$ cat src/rtl/freq_meter.sv
// freq_meter: counts rising edges of an asynchronous sig_in over a gate window of GATE_CYCLES clk cycles.
// Define FREQ_METER_CONT_EN for back-to-back continuous measurement; otherwise each start gives one shot.
module freq_meter #(
   parameter int unsigned GATE_CYCLES = 1000,
   parameter int unsigned CNT_W       = 16,
   parameter int unsigned EXP_MIN     = 240,
   parameter int unsigned EXP_MAX     = 260
) (
   input  logic             clk,
   input  logic             rst,
   input  logic             start,
   input  logic             sig_in,
   output logic             busy,
   output logic             done,
   output logic [CNT_W-1:0] count,
   output logic             in_range,
   output logic             overflow
);

   localparam int unsigned      TMR_W    = (GATE_CYCLES > 2) ? $clog2(GATE_CYCLES) : 1;
   localparam logic [TMR_W-1:0] TMR_LAST = TMR_W'(GATE_CYCLES - 1);
   localparam logic [CNT_W-1:0] CNT_MAX  = '1;

   typedef enum logic [1:0] {S_IDLE, S_GATE, S_DONE} state_e;

   state_e           state_q, state_d;
   logic [2:0]       sync_q;
   logic             sig_rise;
   logic [TMR_W-1:0] timer_q, timer_d;
   logic [CNT_W-1:0] cnt_q, cnt_d;
   logic             ovf_q, ovf_d;
   logic             capture;
   logic [63:0]      cnt_ext;
   logic [CNT_W-1:0] count_q;
   logic             in_range_q, overflow_q;

   // sync_q[1:0] is the two-flop synchronizer; sync_q[2] delays stage 2 for rise detection.
   always_ff @(posedge clk or posedge rst) begin
      if (rst) sync_q <= '0;
      else     sync_q <= {sync_q[1:0], sig_in};
   end

   assign sig_rise = sync_q[1] & ~sync_q[2];

   always_comb begin
      // NOTE: every variable gets a default first so no branch can leave it unassigned and infer a latch.
      state_d = state_q;
      timer_d = timer_q;
      cnt_d   = cnt_q;
      ovf_d   = ovf_q;
      capture = 1'b0;
      unique case (state_q)
         S_IDLE: begin
            if (start) begin
               state_d = S_GATE;
               timer_d = '0;
               cnt_d   = '0;
               ovf_d   = 1'b0;
            end
         end
         S_GATE: begin
            timer_d = timer_q + 1'b1;
            if (sig_rise && (cnt_q != CNT_MAX)) cnt_d = cnt_q + 1'b1;
            ovf_d = ovf_q | (cnt_d == CNT_MAX);
            if (timer_q == TMR_LAST) begin
               state_d = S_DONE;
               capture = 1'b1;
            end
         end
         S_DONE: begin
`ifdef FREQ_METER_CONT_EN
            state_d = S_GATE;
            timer_d = '0;
            cnt_d   = '0;
            ovf_d   = 1'b0;
`else
            state_d = S_IDLE;
`endif
         end
         default: state_d = S_IDLE;
      endcase
   end

   assign cnt_ext = 64'(cnt_d);

   // NOTE: sequential state uses non-blocking assignments so every flop samples pre-edge values.
   always_ff @(posedge clk or posedge rst) begin
      if (rst) begin
         state_q <= S_IDLE;
         timer_q <= '0;
         cnt_q   <= '0;
         ovf_q   <= 1'b0;
      end else begin
         state_q <= state_d;
         timer_q <= timer_d;
         cnt_q   <= cnt_d;
         ovf_q   <= ovf_d;
      end
   end

   // Results are taken on the last gate cycle so they are valid together with done.
   always_ff @(posedge clk or posedge rst) begin
      if (rst) begin
         count_q    <= '0;
         in_range_q <= 1'b0;
         overflow_q <= 1'b0;
      end else if (capture) begin
         count_q    <= cnt_d;
         overflow_q <= ovf_d;
         in_range_q <= !ovf_d && (cnt_ext >= 64'(EXP_MIN)) && (cnt_ext <= 64'(EXP_MAX));
      end
   end

   assign busy     = (state_q != S_IDLE);
   assign done     = (state_q == S_DONE);
   assign count    = count_q;
   assign in_range = in_range_q;
   assign overflow = overflow_q;

endmodule

$ cat config.mk
export PLATFORM = ihp-sg13g2
export DESIGN_NAME = freq_meter
export DESIGN_NICKNAME = d
export VERILOG_FILES = /design/src/rtl/freq_meter.sv
export SDC_FILE = /design/constraint.sdc
export NUM_CORES = 1
export LEC_CHECK = 0
export BUFFER_PORTS_ARGS = -buffer_cell sg13g2_buf_4
export CAP_MARGIN = 40
export CORE_UTILIZATION = 59
export DETAILED_ROUTE_END_ITERATION = 16
export PLACE_DENSITY = 0.88
export SLEW_MARGIN = 10
export SYNTH_ARGS = -nofsm -noshare
export SYNTH_HDL_FRONTEND = slang
export SYNTH_SLANG_ARGS = --single-unit
$ cat constraint.sdc
create_clock -name clk -period 1.8 [get_ports clk]
set_input_delay 0.45 -clock clk [delete_from_list [all_inputs] [get_ports clk]]
set_output_delay 0.45 -clock clk [all_outputs]
set_load 0.05 [all_outputs]
==> tab_implementation.tex, run 1 <==
\begin{tabular}{lr}
\hline
Metric & Value \\
\hline
\multicolumn{2}{l}{\textbf{Outcome}} \\
Run status & completed \\
\multicolumn{2}{l}{\textbf{Route}} \\
Number of iterations in the first detailed-routing pass & 4 \\
Final routed DRC violation total & 0 \\
Via count & roughly 2,300 \\
Drt wl/cell & about 25 microns \\
Iteration-0 DRC count of the detailed router & 163 \\
Aggregate routed wire length & 8480 microns \\
Remaining number of nets flagged by the antenna check after routing & 0 \\
Mean number of vias per cell & 6.805 \\
\multicolumn{2}{l}{\textbf{Setup path}} \\
Ordered cell list for the critical path & nand4\_1, nor3\_1, nand4\_1, a21oi\_1, and4\_1, a22oi\_1, o21ai\_1 \\
Startpoint of the worst-slack reg-to-reg timing path & cnt\_q[5]\$\_DFF\_PP0\_ \\
Worst-path fanout max & 6 \\
Cell with the biggest individual delay on the critical path & sg13g2\_nor3\_1 \\
Number of cells on the critical path & 7 \\
Launching instance or port of the critical path & cnt\_q[5]\$\_DFF\_PP0\_ \\
Max incr delay on CP & 0.30 ns \\
Kind of cell with the highest combined delay on the critical path & simple AND/OR/NAND/NOR gates \\
Required time of the critical path & between 1.5 and 2 ns \\
Setup CP Type & reg2reg \\
CP Data Arrival Time & between 1.5 and 2 ns \\
Startpoint type of the worst setup path & flop \\
FF-to-FF End & in\_range\$\_DFFE\_PP0P\_ \\
CP Capture Type & flop \\
Internal reg-to-reg setup slack & 0.15 ns \\
Cell type with the highest occurrence count on the critical path & sg13g2\_nand4\_1 \\
Buf/Inv on CP & 0 \\
Worst Reg2Reg Path Length in Cells & 7 \\
\multicolumn{2}{l}{\textbf{Floorplan}} \\
Core region area & 7804 sq um \\
Total number of tap cells & 0 \\
Number of placement rows & 23 \\
Total die area & 15,650 sq um \\
Effective utilization at floorplan & 0.6136 \\
Chip width & around 130 microns \\
Number of top-level pins & 24 \\
Die height & around 130 microns \\
\multicolumn{2}{l}{\textbf{GRT}} \\
GRT Residual Overflow & 0 \\
Number of global-route vias before repair & 2,297 \\
Maximum number of pins on one net before global-route repair & 9 \\
First-pass GRT wire length & 13,900 microns \\
Initial antenna violation count & 0 \\
Overall track demand over capacity in global routing & 0.07953 \\
\multicolumn{2}{l}{\textbf{Synth}} \\
YS warnings & 1 \\
Number of nets in the synthesized netlist & around 280 \\
Synth Cell Area & 4788 sq um \\
Mean area per synthesized cell & 17.10 sq um \\
Most frequently used flop master after synthesis & sg13g2\_dfrbpq\_1 \\
Synth top area cells & sg13g2\_dfrbpq\_1 (51\%), sg13g2\_mux2\_1 (4.9\%), sg13g2\_o21ai\_1 (4.4\%), sg13g2\_nor2\_1 (3.6\%), sg13g2\_nand3\_1 (3.6\%) \\
Area fraction of the dominant cell type after synthesis & 0.5116 \\
Number of synthesized register bits & 50 \\
Largest area contributor in the synthesized netlist & sg13g2\_dfrbpq\_1 \\
Mapped Cells & 280 \\
Sequential cell area fraction in the yosys report & 0.5116 \\
Number of unique standard cell types used by synthesis & 36 \\
\multicolumn{2}{l}{\textbf{STA}} \\
Number of slew-limit violations in the final report & 0 \\
Max-fanout violation count & 0 \\
Fraction of the cycle the final worst path needs & 0.9154 \\
Final min period & 1.648 ns \\
Setup violations, final & 0 \\
Final Skew & 0.003680 ns \\
Total count of hold-check failures in the final report & 0 \\
Actual transition at the worst max-transition pin & 0.3088 ns \\
Smallest hold slack & 0.2025 ns \\
Maximum clock frequency & 0.6069 GHz \\
Max transition margin & 0.8769 \\
Sum of negative setup slack & 0 ns \\
Unrepaired setup endpoints after global routing & false \\
\multicolumn{2}{l}{\textbf{Power and ir drop}} \\
IR drop worst, VDD & a little under 5000 uV \\
Areal power density over the cells & 452.8 nW/um\^{}2 \\
Leak pwr & 0.1810 uW \\
Overall power of the completed layout & $\sim$2400 uW \\
\multicolumn{2}{l}{\textbf{CTS}} \\
Deepest level of the CTS H-tree & 3 \\
CTS root buffer & sg13g2\_buf\_4 \\
Insertion delay of the later-clocked pin in the worst-skew pair & between 0.2 and 0.25 ns \\
CTS clk-pin slew, worst paths & 0.05 ns \\
Clock tree from TritonCTS & built \\
Total clock buffers created by CTS & 9 \\
Clock Path Buffers & 2 \\
Count of clock tree sinks & 50 \\
\multicolumn{2}{l}{\textbf{Final layout}} \\
Total of fill cells in the finished design & between 300 and 400 \\
Finished Core Util & 0.6929 \\
Fraction of layout instances using a drive strength above 1 & 0.1268 \\
Diode count & 0 \\
Area added between synthesis and finish & 12.92\% \\
Final net count & 339 \\
Layout Cell Area excl Fill & 5407 sq um \\
\multicolumn{2}{l}{\textbf{Hold path}} \\
Worst min-delay path endpoint & sync\_q[1]\$\_DFF\_PP0\_ \\
Class of the tightest hold or removal check & reg2reg \\
Origin of the worst min-delay path & sync\_q[0]\$\_DFF\_PP0\_ \\
Cells on Worst Hold Path & 0 \\
\multicolumn{2}{l}{\textbf{Placed design}} \\
GP Congestion & 0.4858 \\
Input/output buffers & 23 \\
Placed instance area & 5236 sq um \\
Post-DP HPWL & 6551 microns \\
\multicolumn{2}{l}{\textbf{Flow run}} \\
Max Cap Viol & 0 \\
\hline
\end{tabular}
-- metrics by stage --
stage,setup slack (ns),std cells
floorplan,0.2676,280
global placement,0.1813,323
detailed placement,0.1343,323
CTS,0.1628,338
global route,0.008785,339
finish,0.1523,339
-- flip-flops by register name, summed over array words and instances (netlist names) --
signal,count
cnt_q,16
count,16
in_range,1
overflow,1
ovf_q,1
state_q,2
sync_q,3
timer_q,10
-- final cells by class --
| class | count | area, sq um | area share |
|---|---|---|---|
| clock inverters | 6 | 32.66 | 0.006040 |
| flip-flops and latches | 50 | 2449 | 0.4530 |
| clock buffers | 9 | 130.6 | 0.02416 |
| multi-input cells | 202 | 2128 | 0.3936 |
| inverters | 14 | 76.20 | 0.01409 |
| repair buffers | 58 | 589.7 | 0.1091 |
-- worst reg2reg max path, stage by stage, from the launching register on --
cell,delay [ns]
sg13g2_dfrbpq_1,0.25
sg13g2_nand4_1,0.21
sg13g2_nor3_1,0.30
sg13g2_nand4_1,0.21
sg13g2_a21oi_1,0.16
sg13g2_and4_1,0.17
sg13g2_a22oi_1,0.11
sg13g2_o21ai_1,0.12
-- cells by family (layout without fill, tap and decap cells) --
family          count (synthesis)  in the layout  synth area share
mux                            14             14           0.05343
simple gates                  129            129            0.2622
flops                          50             50            0.5116
compound gates                 55             55            0.1167
buf+inv                        28             87           0.04396
xor+xnor                        4              4           0.01213
-- metal layers --
| metal | track usage | up-vias | wire length [microns] |
|---|---|---|---|
| Metal1 | - | 1159 | - |
| Metal2 | 0.2027 | 1031 | 4130 |
| Metal3 | 0.1207 | 117 | 3707 |
| Metal4 | 0.005784 | 0 | 643 |
| Metal5 | 0 | - | 0 |
-- how the worst max path moves through the flow --
stage                                      end  slack, ns
after floorplan             cnt_q[0]$_DFF_PP0_       0.27
after global placement    in_range$_DFFE_PP0P_       0.18
after detailed placement  in_range$_DFFE_PP0P_       0.13
after CTS                 in_range$_DFFE_PP0P_       0.16
after global routing      in_range$_DFFE_PP0P_      0.009
final                     in_range$_DFFE_PP0P_       0.15
-- synthesized netlist by cell type, types with 4 or more instances --
library cell,instances
sg13g2_buf_2,5
sg13g2_or2_1,4
sg13g2_dfrbpq_1,50
sg13g2_and2_1,7
sg13g2_inv_1,14
sg13g2_or4_1,4
sg13g2_and4_1,4
sg13g2_and3_1,4
sg13g2_buf_1,7
sg13g2_a21o_1,9
sg13g2_nor2_1,24
sg13g2_a22oi_1,6
sg13g2_a21oi_1,14
sg13g2_nand4_1,11
sg13g2_nor3_1,11
sg13g2_nand3_1,19
sg13g2_nand2_1,18
sg13g2_mux2_1,13
sg13g2_o21ai_1,23
sg13g2_nor4_1,6
-- timing repair --
item	CTS	global route
endpoints found under the setup margin	0	1
hold buffers	0	0
resized for setup	0	0
setup buffers	0	1
-- placed cells by master (no fill, tap or decap), drive strengths merged --
cell / instances
nand4: 11
a22oi: 6
and3: 4
and4: 4
a21o: 9
or4: 4
nor4: 9
and2: 7
inv: 20
buf: 67
a221oi: 2
a21oi: 15
o21ai: 23
or3: 2
dfrbpq: 50
or2: 4
xnor2: 2
nor2b: 3
nand2b: 4
mux2: 14
nor3: 12
nand3: 19
nor2: 24
nand2: 20
nand3b: 2
xor2: 2
-- power by group --
group          total, uW  switching [uW]  internal (uW)
registers           1740            92.0           1650
logic                277             153            125
clock network        429             234            194
(Power assumes the default switching activity.)
==> run 2, diff against run 1 <==
Settings changed: ABC_AREA set to 1, CORE_UTILIZATION 59 to 58.
==> run 2 against run 1 <==
Clock power grew 2%. Sequential power grew 2%. Largest cell class unchanged. First-iteration DRC count grew 13%. Cell count grew 5.6%. Synthesized cell count grew 6.8%. Utilization shrank 1.2 points. Critical path depth grew 5. Worst hold slack lost 0.0070 ns. Largest power group unchanged. Cell area shrank 3.8%. Count of clock-buffer cells in the layout is the same.
==> tab_implementation.tex, run 2 <==
\begin{tabular}{lr}
\hline
Metric & Value \\
\hline
\multicolumn{2}{l}{\textbf{Outcome}} \\
Run status & completed \\
\multicolumn{2}{l}{\textbf{Setup path}} \\
Startpoint type of the worst setup path & flop \\
Internal reg-to-reg setup slack & 0.19 ns (+0.03 ns) \\
Setup CP Type & reg2reg \\
Worst-path fanout max & 5 (-1) \\
Launching instance or port of the critical path & cnt\_q[6]\$\_DFF\_PP0\_ \\
CP Capture Type & flop \\
Required time of the critical path & 1.91 ns (about the same) \\
CP Data Arrival Time & 1.72 ns (-0.03 ns) \\
Startpoint of the worst-slack reg-to-reg timing path & cnt\_q[6]\$\_DFF\_PP0\_ \\
\multicolumn{2}{l}{\textbf{GRT}} \\
Number of global-route vias before repair & 2,079 (-9.5\%) \\
Overall track demand over capacity in global routing & 0.07151 (-0.008017) \\
GRT Residual Overflow & 0 (unchanged) \\
Initial antenna violation count & 0 (unchanged) \\
Maximum number of pins on one net before global-route repair & 9 (unchanged) \\
First-pass GRT wire length & 12,540 microns (-9.8\%) \\
\multicolumn{2}{l}{\textbf{Power and ir drop}} \\
Switching power & 574.9 uW (+20\%) \\
Areal power density over the cells & 500.7 nW/um\^{}2 (+11\%) \\
Sequential share of power & 0.682 (-0.030) \\
Overall power of the completed layout & 2603 uW (+6.3\%) \\
Leak pwr & 0.1796 uW (-0.77\%) \\
Share of total power in the clock network & 0.168 (-0.007) \\
Portion of total power attributed to combinational logic & 0.150 (+0.037) \\
IR drop worst, VDD & 5207 uV (+6.4\%) \\
Internal power & 2028 uW (+3.0\%) \\
Sw Share & 0.2208 (+0.02518) \\
\multicolumn{2}{l}{\textbf{Final layout}} \\
Area added between synthesis and finish & 14.78\% \\
Total area of multi-input combinational cells & 1809 sq um (-15\%) \\
Total of fill cells in the finished design & 379 (+3.8\%) \\
Final net count & 358 (+5.6\%) \\
Most common library cell in the layout ignoring fill and taps & sg13g2\_nand2\_1 \\
Diode count & 0 (unchanged) \\
Most used cells in the layout excluding fill and tap cells & sg13g2\_nand2\_1 (63), sg13g2\_dfrbpq\_1 (48), sg13g2\_inv\_1 (45) \\
FF+latch area & 2453 sq um (+0.15\%) \\
Fraction of layout instances using a drive strength above 1 & 0.1620 (+0.03517) \\
\multicolumn{2}{l}{\textbf{STA}} \\
Final min period & 1.615 ns (-0.03309 ns) \\
Final Skew & 0.004055 ns (+0.0003752 ns) \\
Maximum clock frequency & 0.6193 GHz (+2.0\%) \\
Max-fanout violation count & 0 (unchanged) \\
Max transition margin & 0.8878 (+0.01099) \\
Total count of hold-check failures in the final report & 0 (unchanged) \\
Sum of negative setup slack & 0 ns (unchanged) \\
Number of slew-limit violations in the final report & 0 (unchanged) \\
Unrepaired setup endpoints after global routing & false \\
Setup violations, final & 0 (unchanged) \\
Actual transition at the worst max-transition pin & 0.2812 ns (-0.02755 ns) \\
Smallest hold slack & 0.1955 ns (-0.006987 ns) \\
Fraction of the cycle the final worst path needs & 0.8970 (-0.01838) \\
\multicolumn{2}{l}{\textbf{Synth}} \\
Mapped Cells & 299 (+6.8\%) \\
Largest area contributor in the synthesized netlist & sg13g2\_dfrbpq\_1 \\
Sequential cell area fraction in the yosys report & 0.5407 (+0.02908) \\
Number of synthesized register bits & 50 (unchanged) \\
Number of unique standard cell types used by synthesis & 28 (-22\%) \\
Most frequently used flop master after synthesis & sg13g2\_dfrbpq\_1 \\
Commonest cells in the synthesized netlist & sg13g2\_nand2\_1 (63), sg13g2\_dfrbpq\_1 (50), sg13g2\_inv\_1 (39) \\
Area fraction of the dominant cell type after synthesis & 0.5407 (+0.02908) \\
YS warnings & 1 (unchanged) \\
Mean area per synthesized cell & 15.15 sq um (-11\%) \\
Most frequent cell after synthesis & sg13g2\_nand2\_1 \\
Synth Cell Area & 4531 sq um (-5.4\%) \\
Synth top area cells & sg13g2\_dfrbpq\_1 (54\%), sg13g2\_nand2\_1 (10\%), sg13g2\_nor2\_1 (6.1\%), sg13g2\_inv\_1 (4.7\%), sg13g2\_a21oi\_1 (3.8\%) \\
Number of nets in the synthesized netlist & 303 (+6.7\%) \\
\multicolumn{2}{l}{\textbf{Route}} \\
Routed length on Metal4 & 340 microns (-47\%) \\
Highest routed layer & Metal5 \\
Final routed DRC violation total & 0 (unchanged) \\
Remaining number of nets flagged by the antenna check after routing & 0 (unchanged) \\
Mean number of vias per cell & 5.911 (-13\%) \\
Routed Metal2 length & 4046 microns (-2.0\%) \\
Drt wl/cell & 21.29 microns (-15\%) \\
Iteration-0 DRC count of the detailed router & 184 (+13\%) \\
Metal3 wire len & 3210 microns (-13\%) \\
Number of iterations in the first detailed-routing pass & 4 (unchanged) \\
Aggregate routed wire length & 7623 microns (-10\%) \\
Via count & 2,116 (-8.3\%) \\
\multicolumn{2}{l}{\textbf{CTS}} \\
Total clock buffers created by CTS & 9 (unchanged) \\
CTS clk-pin slew, worst paths & 0.05 ns (about the same) \\
Hold buffer count at CTS & 0 (unchanged) \\
Insertion delay of the later-clocked pin in the worst-skew pair & 0.23 ns (about the same) \\
Clock tree from TritonCTS & built \\
Clock Path Buffers & 2 (unchanged) \\
Count of clock tree sinks & 50 (unchanged) \\
CTS root buffer & sg13g2\_buf\_4 \\
Deepest level of the CTS H-tree & 3 (unchanged) \\
\multicolumn{2}{l}{\textbf{Placed design}} \\
GP Congestion & 0.4961 (+2.1\%) \\
Post-DP HPWL & 5779 microns (-12\%) \\
Input/output buffers & 23 (unchanged) \\
\multicolumn{2}{l}{\textbf{Floorplan}} \\
Chip width & 123.4 microns (-1.4\%) \\
Core region area & 7637 sq um (-2.1\%) \\
Total number of tap cells & 0 (unchanged) \\
Effective utilization at floorplan & 0.5933 (-0.02033) \\
Number of top-level pins & 24 (unchanged) \\
Total die area & 15,220 sq um (-2.7\%) \\
Number of placement rows & 23 (unchanged) \\
Die height & 123.4 microns (-1.4\%) \\
\multicolumn{2}{l}{\textbf{Hold path}} \\
Class of the tightest hold or removal check & reg2reg \\
Origin of the worst min-delay path & sync\_q[0]\$\_DFF\_PP0\_ \\
\multicolumn{2}{l}{\textbf{Flow run}} \\
Max Cap Viol & 0 (unchanged) \\
\hline
\end{tabular}
[run 2: timing repair]
action	in CTS	in global routing
gates resized for setup	0	5
setup buffers	0	7
setup endpoints to repair	0	3
[run 2: cells by family (layout without fill, tap and decap cells)]
group / Yosys count / count (layout) / synth area share
muxes: 6 / 6 / 0.02403
buffers and inverters: 47 / 106 / 0.06248
AOI/OAI and AO/OA: 33 / 33 / 0.06887
and+or+nand+nor: 160 / 160 / 0.2944
xor gates and xnor gates: 3 / 3 / 0.009612
DFF: 50 / 50 / 0.5407
[run 2: layout make-up]
cell class                      count  share of cell area
Multi-Input combinational cell    202              0.3479
Timing Repair Buffer               50              0.1054
Inverter                           41             0.04361
Clock buffer                        9             0.02512
Sequential cell                    50              0.4717
Clock inverter                      6            0.006281
[run 2: stage by stage]
stage          utilization  area (sq um)  std cells  setup slack (ns)
2_1_floorplan            -          4531        299            0.2676
3_3_place_gp        0.6498          4962        336            0.1946
3_5_place_dp        0.6498          4962        336            0.1240
4_1_cts             0.6712          5126        351            0.1004
5_1_grt             0.6809          5200        358          0.003841
6_report            0.6809          5200        358            0.1854
[run 2: final timing paths]
check                                               to  depth (start not counted)
min in group asynchronous       timer_q[9]$_DFFE_PP0P_                          2
worst max-delay path              overflow$_DFFE_PP0P_                         12
max in group asynchronous          cnt_q[10]$_DFF_PP0_                          4
worst max register to register    overflow$_DFFE_PP0P_                         12
worst min-delay path               sync_q[1]$_DFF_PP0_                          0
worst min register to register     sync_q[1]$_DFF_PP0_                          0
[run 2: worst max-delay path, cell delays in order (launching register included)]
cell and delay [ns]:
sg13g2_dfrbpq_1 0.23, sg13g2_nand2_1 0.13, sg13g2_nor3_2 0.13, sg13g2_nand3_1 0.14, sg13g2_buf_4 0.12, sg13g2_buf_1 0.08
sg13g2_nand4_1 0.06, sg13g2_nand2_1 0.09, sg13g2_nor2_1 0.08, sg13g2_nand2_1 0.06, sg13g2_nor3_1 0.12, sg13g2_nand4_1 0.15
sg13g2_a21oi_1 0.10
[run 2: per-layer routing]
layer	vias to the layer above	global-route usage
Metal5	-	0
Metal1	1106	-
Metal2	939	0.1918
Metal4	3	0.001539
Metal3	68	0.1045
[run 2: power by group through the flow]
stage	sequential [uW]	clock [uW]	combinational (uW)
after floorplan	1770	0	285
after global placement	1790	0	363
after detailed placement	1790	0	375
after CTS	1770	445	382
after global routing	1790	484	450
final	1780	438	390
==> run 3, diff against run 2 <==
Settings changed: ABC_AREA 1 to 0, CORE_UTILIZATION 58 to 45, PLACE_DENSITY 0.88 to 0.71.
==> run 3 against run 2 <==
Non-clock buffer count increased by 8. Global-route usage down 0.48 points. Count of clock-buffer cells in the layout stayed put. Largest cell class unchanged. Critical endpoint is now in_range$_DFFE_PP0P_. Combinational power down 27%. Die area increased by 25%. Sequential share of layout area decreased by 2.0 points. Sequential cell count is the same. Register-to-register slack hardly changed. Utilization is 14 points lower. Critical path type unchanged.
==> tab_implementation.tex, run 3 (synthesized netlist as in run 1, its figures left out) <==
\begin{tabular}{lr}
\hline
Metric & Value \\
\hline
\multicolumn{2}{l}{\textbf{Route}} \\
Number of iterations in the first detailed-routing pass & 4 (unchanged) \\
Iteration-0 DRC count of the detailed router & 125 (-32\%) \\
Routed Metal2 length & 4485 microns (+11\%) \\
Final routed DRC violation total & 0 (unchanged) \\
Via count & 2,220 (+4.9\%) \\
Aggregate routed wire length & 8807 microns (+16\%) \\
Remaining number of nets flagged by the antenna check after routing & 0 (unchanged) \\
Mean number of vias per cell & 6.549 (+11\%) \\
Drt wl/cell & 25.98 microns (+22\%) \\
Routed length on Metal4 & 344 microns (+1.2\%) \\
Metal3 wire len & 3971 microns (+24\%) \\
\multicolumn{2}{l}{\textbf{Power and ir drop}} \\
Leak pwr & 0.3137 uW (+75\%) \\
Overall power of the completed layout & 2466 uW (-5.3\%) \\
Areal power density over the cells & 455.0 nW/um\^{}2 (-9.1\%) \\
IR drop worst, VDD & 5072 uV (-2.6\%) \\
\multicolumn{2}{l}{\textbf{CTS}} \\
CTS clk-pin slew, worst paths & 0.05 ns (about the same) \\
Insertion delay of the later-clocked pin in the worst-skew pair & 0.24 ns (about the same) \\
Total clock buffers created by CTS & 9 (unchanged) \\
Count of clock tree sinks & 50 (unchanged) \\
Clock Path Buffers & 2 (unchanged) \\
Clock tree from TritonCTS & built \\
Post-cts gate resize count & 0 (unchanged) \\
CTS root buffer & sg13g2\_buf\_4 \\
Hold buffer count at CTS & 0 (unchanged) \\
Post-CTS setup buffer count & 0 (unchanged) \\
Deepest level of the CTS H-tree & 3 (unchanged) \\
\multicolumn{2}{l}{\textbf{Floorplan}} \\
Total die area & 19,090 sq um (+25\%) \\
Die height & 138.2 microns (+12\%) \\
Number of placement rows & 26 (+13\%) \\
Total number of tap cells & 0 (unchanged) \\
Chip width & 138.2 microns (+12\%) \\
Number of top-level pins & 24 (unchanged) \\
Core region area & 10,100 sq um (+32\%) \\
Effective utilization at floorplan & 0.4743 (-0.1190) \\
\multicolumn{2}{l}{\textbf{STA}} \\
Smallest hold slack & 0.2015 ns (+0.005991 ns) \\
Max-fanout violation count & 0 (unchanged) \\
Number of slew-limit violations in the final report & 0 (unchanged) \\
Total count of hold-check failures in the final report & 0 (unchanged) \\
Fraction of the cycle the final worst path needs & 0.9011 (+0.004095) \\
Actual transition at the worst max-transition pin & 0.3290 ns (+0.04775 ns) \\
Sum of negative setup slack & 0 ns (unchanged) \\
Max transition margin & 0.8688 (-0.01904) \\
Final min period & 1.622 ns (+0.007371 ns) \\
Unrepaired setup endpoints after global routing & false \\
Final Skew & 0.006082 ns (+0.002027 ns) \\
Setup violations, final & 0 (unchanged) \\
Maximum clock frequency & 0.6165 GHz (-0.45\%) \\
\multicolumn{2}{l}{\textbf{Placed design}} \\
Post-DP HPWL & 6737 microns (+17\%) \\
Input/output buffers & 23 (unchanged) \\
GP Congestion & 0.4627 (-6.7\%) \\
Placed instance area & 5240 sq um (+5.6\%) \\
\multicolumn{2}{l}{\textbf{Setup path}} \\
End point of the critical path & in\_range\$\_DFFE\_PP0P\_ \\
Worst Reg2Reg Path Length in Cells & 7 (-5) \\
Cell with the biggest individual delay on the critical path & sg13g2\_nor3\_1 \\
FF-to-FF End & in\_range\$\_DFFE\_PP0P\_ \\
Cell type with the highest occurrence count on the critical path & sg13g2\_nand4\_1 \\
Startpoint type of the worst setup path & flop \\
CP Data Arrival Time & 1.73 ns (about the same) \\
Launching instance or port of the critical path & cnt\_q[5]\$\_DFF\_PP0\_ \\
Required time of the critical path & 1.91 ns (about the same) \\
Setup CP Type & reg2reg \\
Ordered cell list for the critical path & nand4\_1, nor3\_1, nand4\_1, a21oi\_1, and4\_1, a22oi\_1, o21ai\_1 \\
Startpoint of the worst-slack reg-to-reg timing path & cnt\_q[5]\$\_DFF\_PP0\_ \\
CP Capture Type & flop \\
Max incr delay on CP & 0.28 ns (+0.05 ns) \\
Worst-path fanout max & 6 (+1) \\
Internal reg-to-reg setup slack & 0.18 ns (about the same) \\
\multicolumn{2}{l}{\textbf{Final layout}} \\
Fraction of layout instances using a drive strength above 1 & 0.1475 (-0.01452) \\
Final net count & 339 (-5.3\%) \\
Total area of multi-input combinational cells & 2128 sq um (+18\%) \\
Most used cells in the layout excluding fill and tap cells & sg13g2\_dfrbpq\_1 (50), sg13g2\_buf\_4 (32), sg13g2\_buf\_1 (27) \\
Area added between synthesis and finish & 13.19\% \\
FF+latch area & 2449 sq um (-0.15\%) \\
Diode count & 0 (unchanged) \\
Total of fill cells in the finished design & 588 (+55\%) \\
Layout Cell Area excl Fill & 5420 sq um (+4.2\%) \\
Most common library cell in the layout ignoring fill and taps & sg13g2\_dfrbpq\_1 \\
\multicolumn{2}{l}{\textbf{GRT}} \\
Overall track demand over capacity in global routing & 0.06675 (-0.004758) \\
Maximum number of pins on one net before global-route repair & 9 (unchanged) \\
Initial antenna violation count & 0 (unchanged) \\
GRT Residual Overflow & 0 (unchanged) \\
Number of global-route vias before repair & 2,336 (+12\%) \\
First-pass GRT wire length & 14,770 microns (+18\%) \\
\multicolumn{2}{l}{\textbf{Outcome}} \\
Run status & completed \\
\multicolumn{2}{l}{\textbf{Flow run}} \\
Max Cap Viol & 0 (unchanged) \\
\multicolumn{2}{l}{\textbf{Hold path}} \\
Class of the tightest hold or removal check & reg2reg \\
\hline
\end{tabular}
==> run 3: worst max-delay path: cells and delay by family, from the launching register on <==
family	cells	cell delay [ns]
flip-flops	1	0.25
AND/OR/NAND/NOR	4	0.86
AO/OA/AOI/OAI	3	0.39
==> run 3: worst min-delay path by stage <==
stage | start | endpoint | slack, ns | cells past startpoint
6_report | sync_q[0]$_DFF_PP0_ | sync_q[1]$_DFF_PP0_ | 0.20 | 0
5_1_grt | sync_q[0]$_DFF_PP0_ | sync_q[1]$_DFF_PP0_ | 0.21 | 0
4_1_cts | sync_q[0]$_DFF_PP0_ | sync_q[1]$_DFF_PP0_ | 0.21 | 0
3_5_place_dp | sync_q[0]$_DFF_PP0_ | sync_q[1]$_DFF_PP0_ | 0.19 | 0
3_3_place_gp | sync_q[0]$_DFF_PP0_ | sync_q[1]$_DFF_PP0_ | 0.18 | 0
2_1_floorplan | sync_q[0]$_DFF_PP0_ | sync_q[1]$_DFF_PP0_ | 0.18 | 0
==> run 3: power breakdown <==
group | total, uW | switching (uW) | internal, uW
registers | 1740 | 90.4 | 1650
clock network | 442 | 247 | 194
logic | 284 | 157 | 128
==> run 3: area by class of cell <==
class                   count  area share
repair buffers             58      0.1111
inverters                  14     0.01406
clock buffers               9     0.02410
flip-flops and latches     50      0.4520
multi-input cells         202      0.3927
clock inverters             6    0.006026
==> run 3: metrics by stage <==
step / util / cells / setup WS [ns]
6_report: 0.5368 / 339 / 0.1780
5_1_grt: 0.5368 / 339 / 0.03407
4_1_cts: 0.5352 / 337 / 0.1852
3_5_place_dp: 0.5191 / 322 / 0.08798
3_3_place_gp: 0.5191 / 322 / 0.1582
2_1_floorplan: - / 280 / 0.2676
==> run 3: metal layers <==
| layer | global-route usage | share of wire | vias to the layer above |
|---|---|---|---|
| Metal1 | - | - | 1158 |
| Metal2 | 0.1724 | 0.51 | 996 |
| Metal3 | 0.1015 | 0.45 | 64 |
| Metal4 | 0.002435 | 0.039 | 2 |
| Metal5 | 0 | 0.00057 | - |
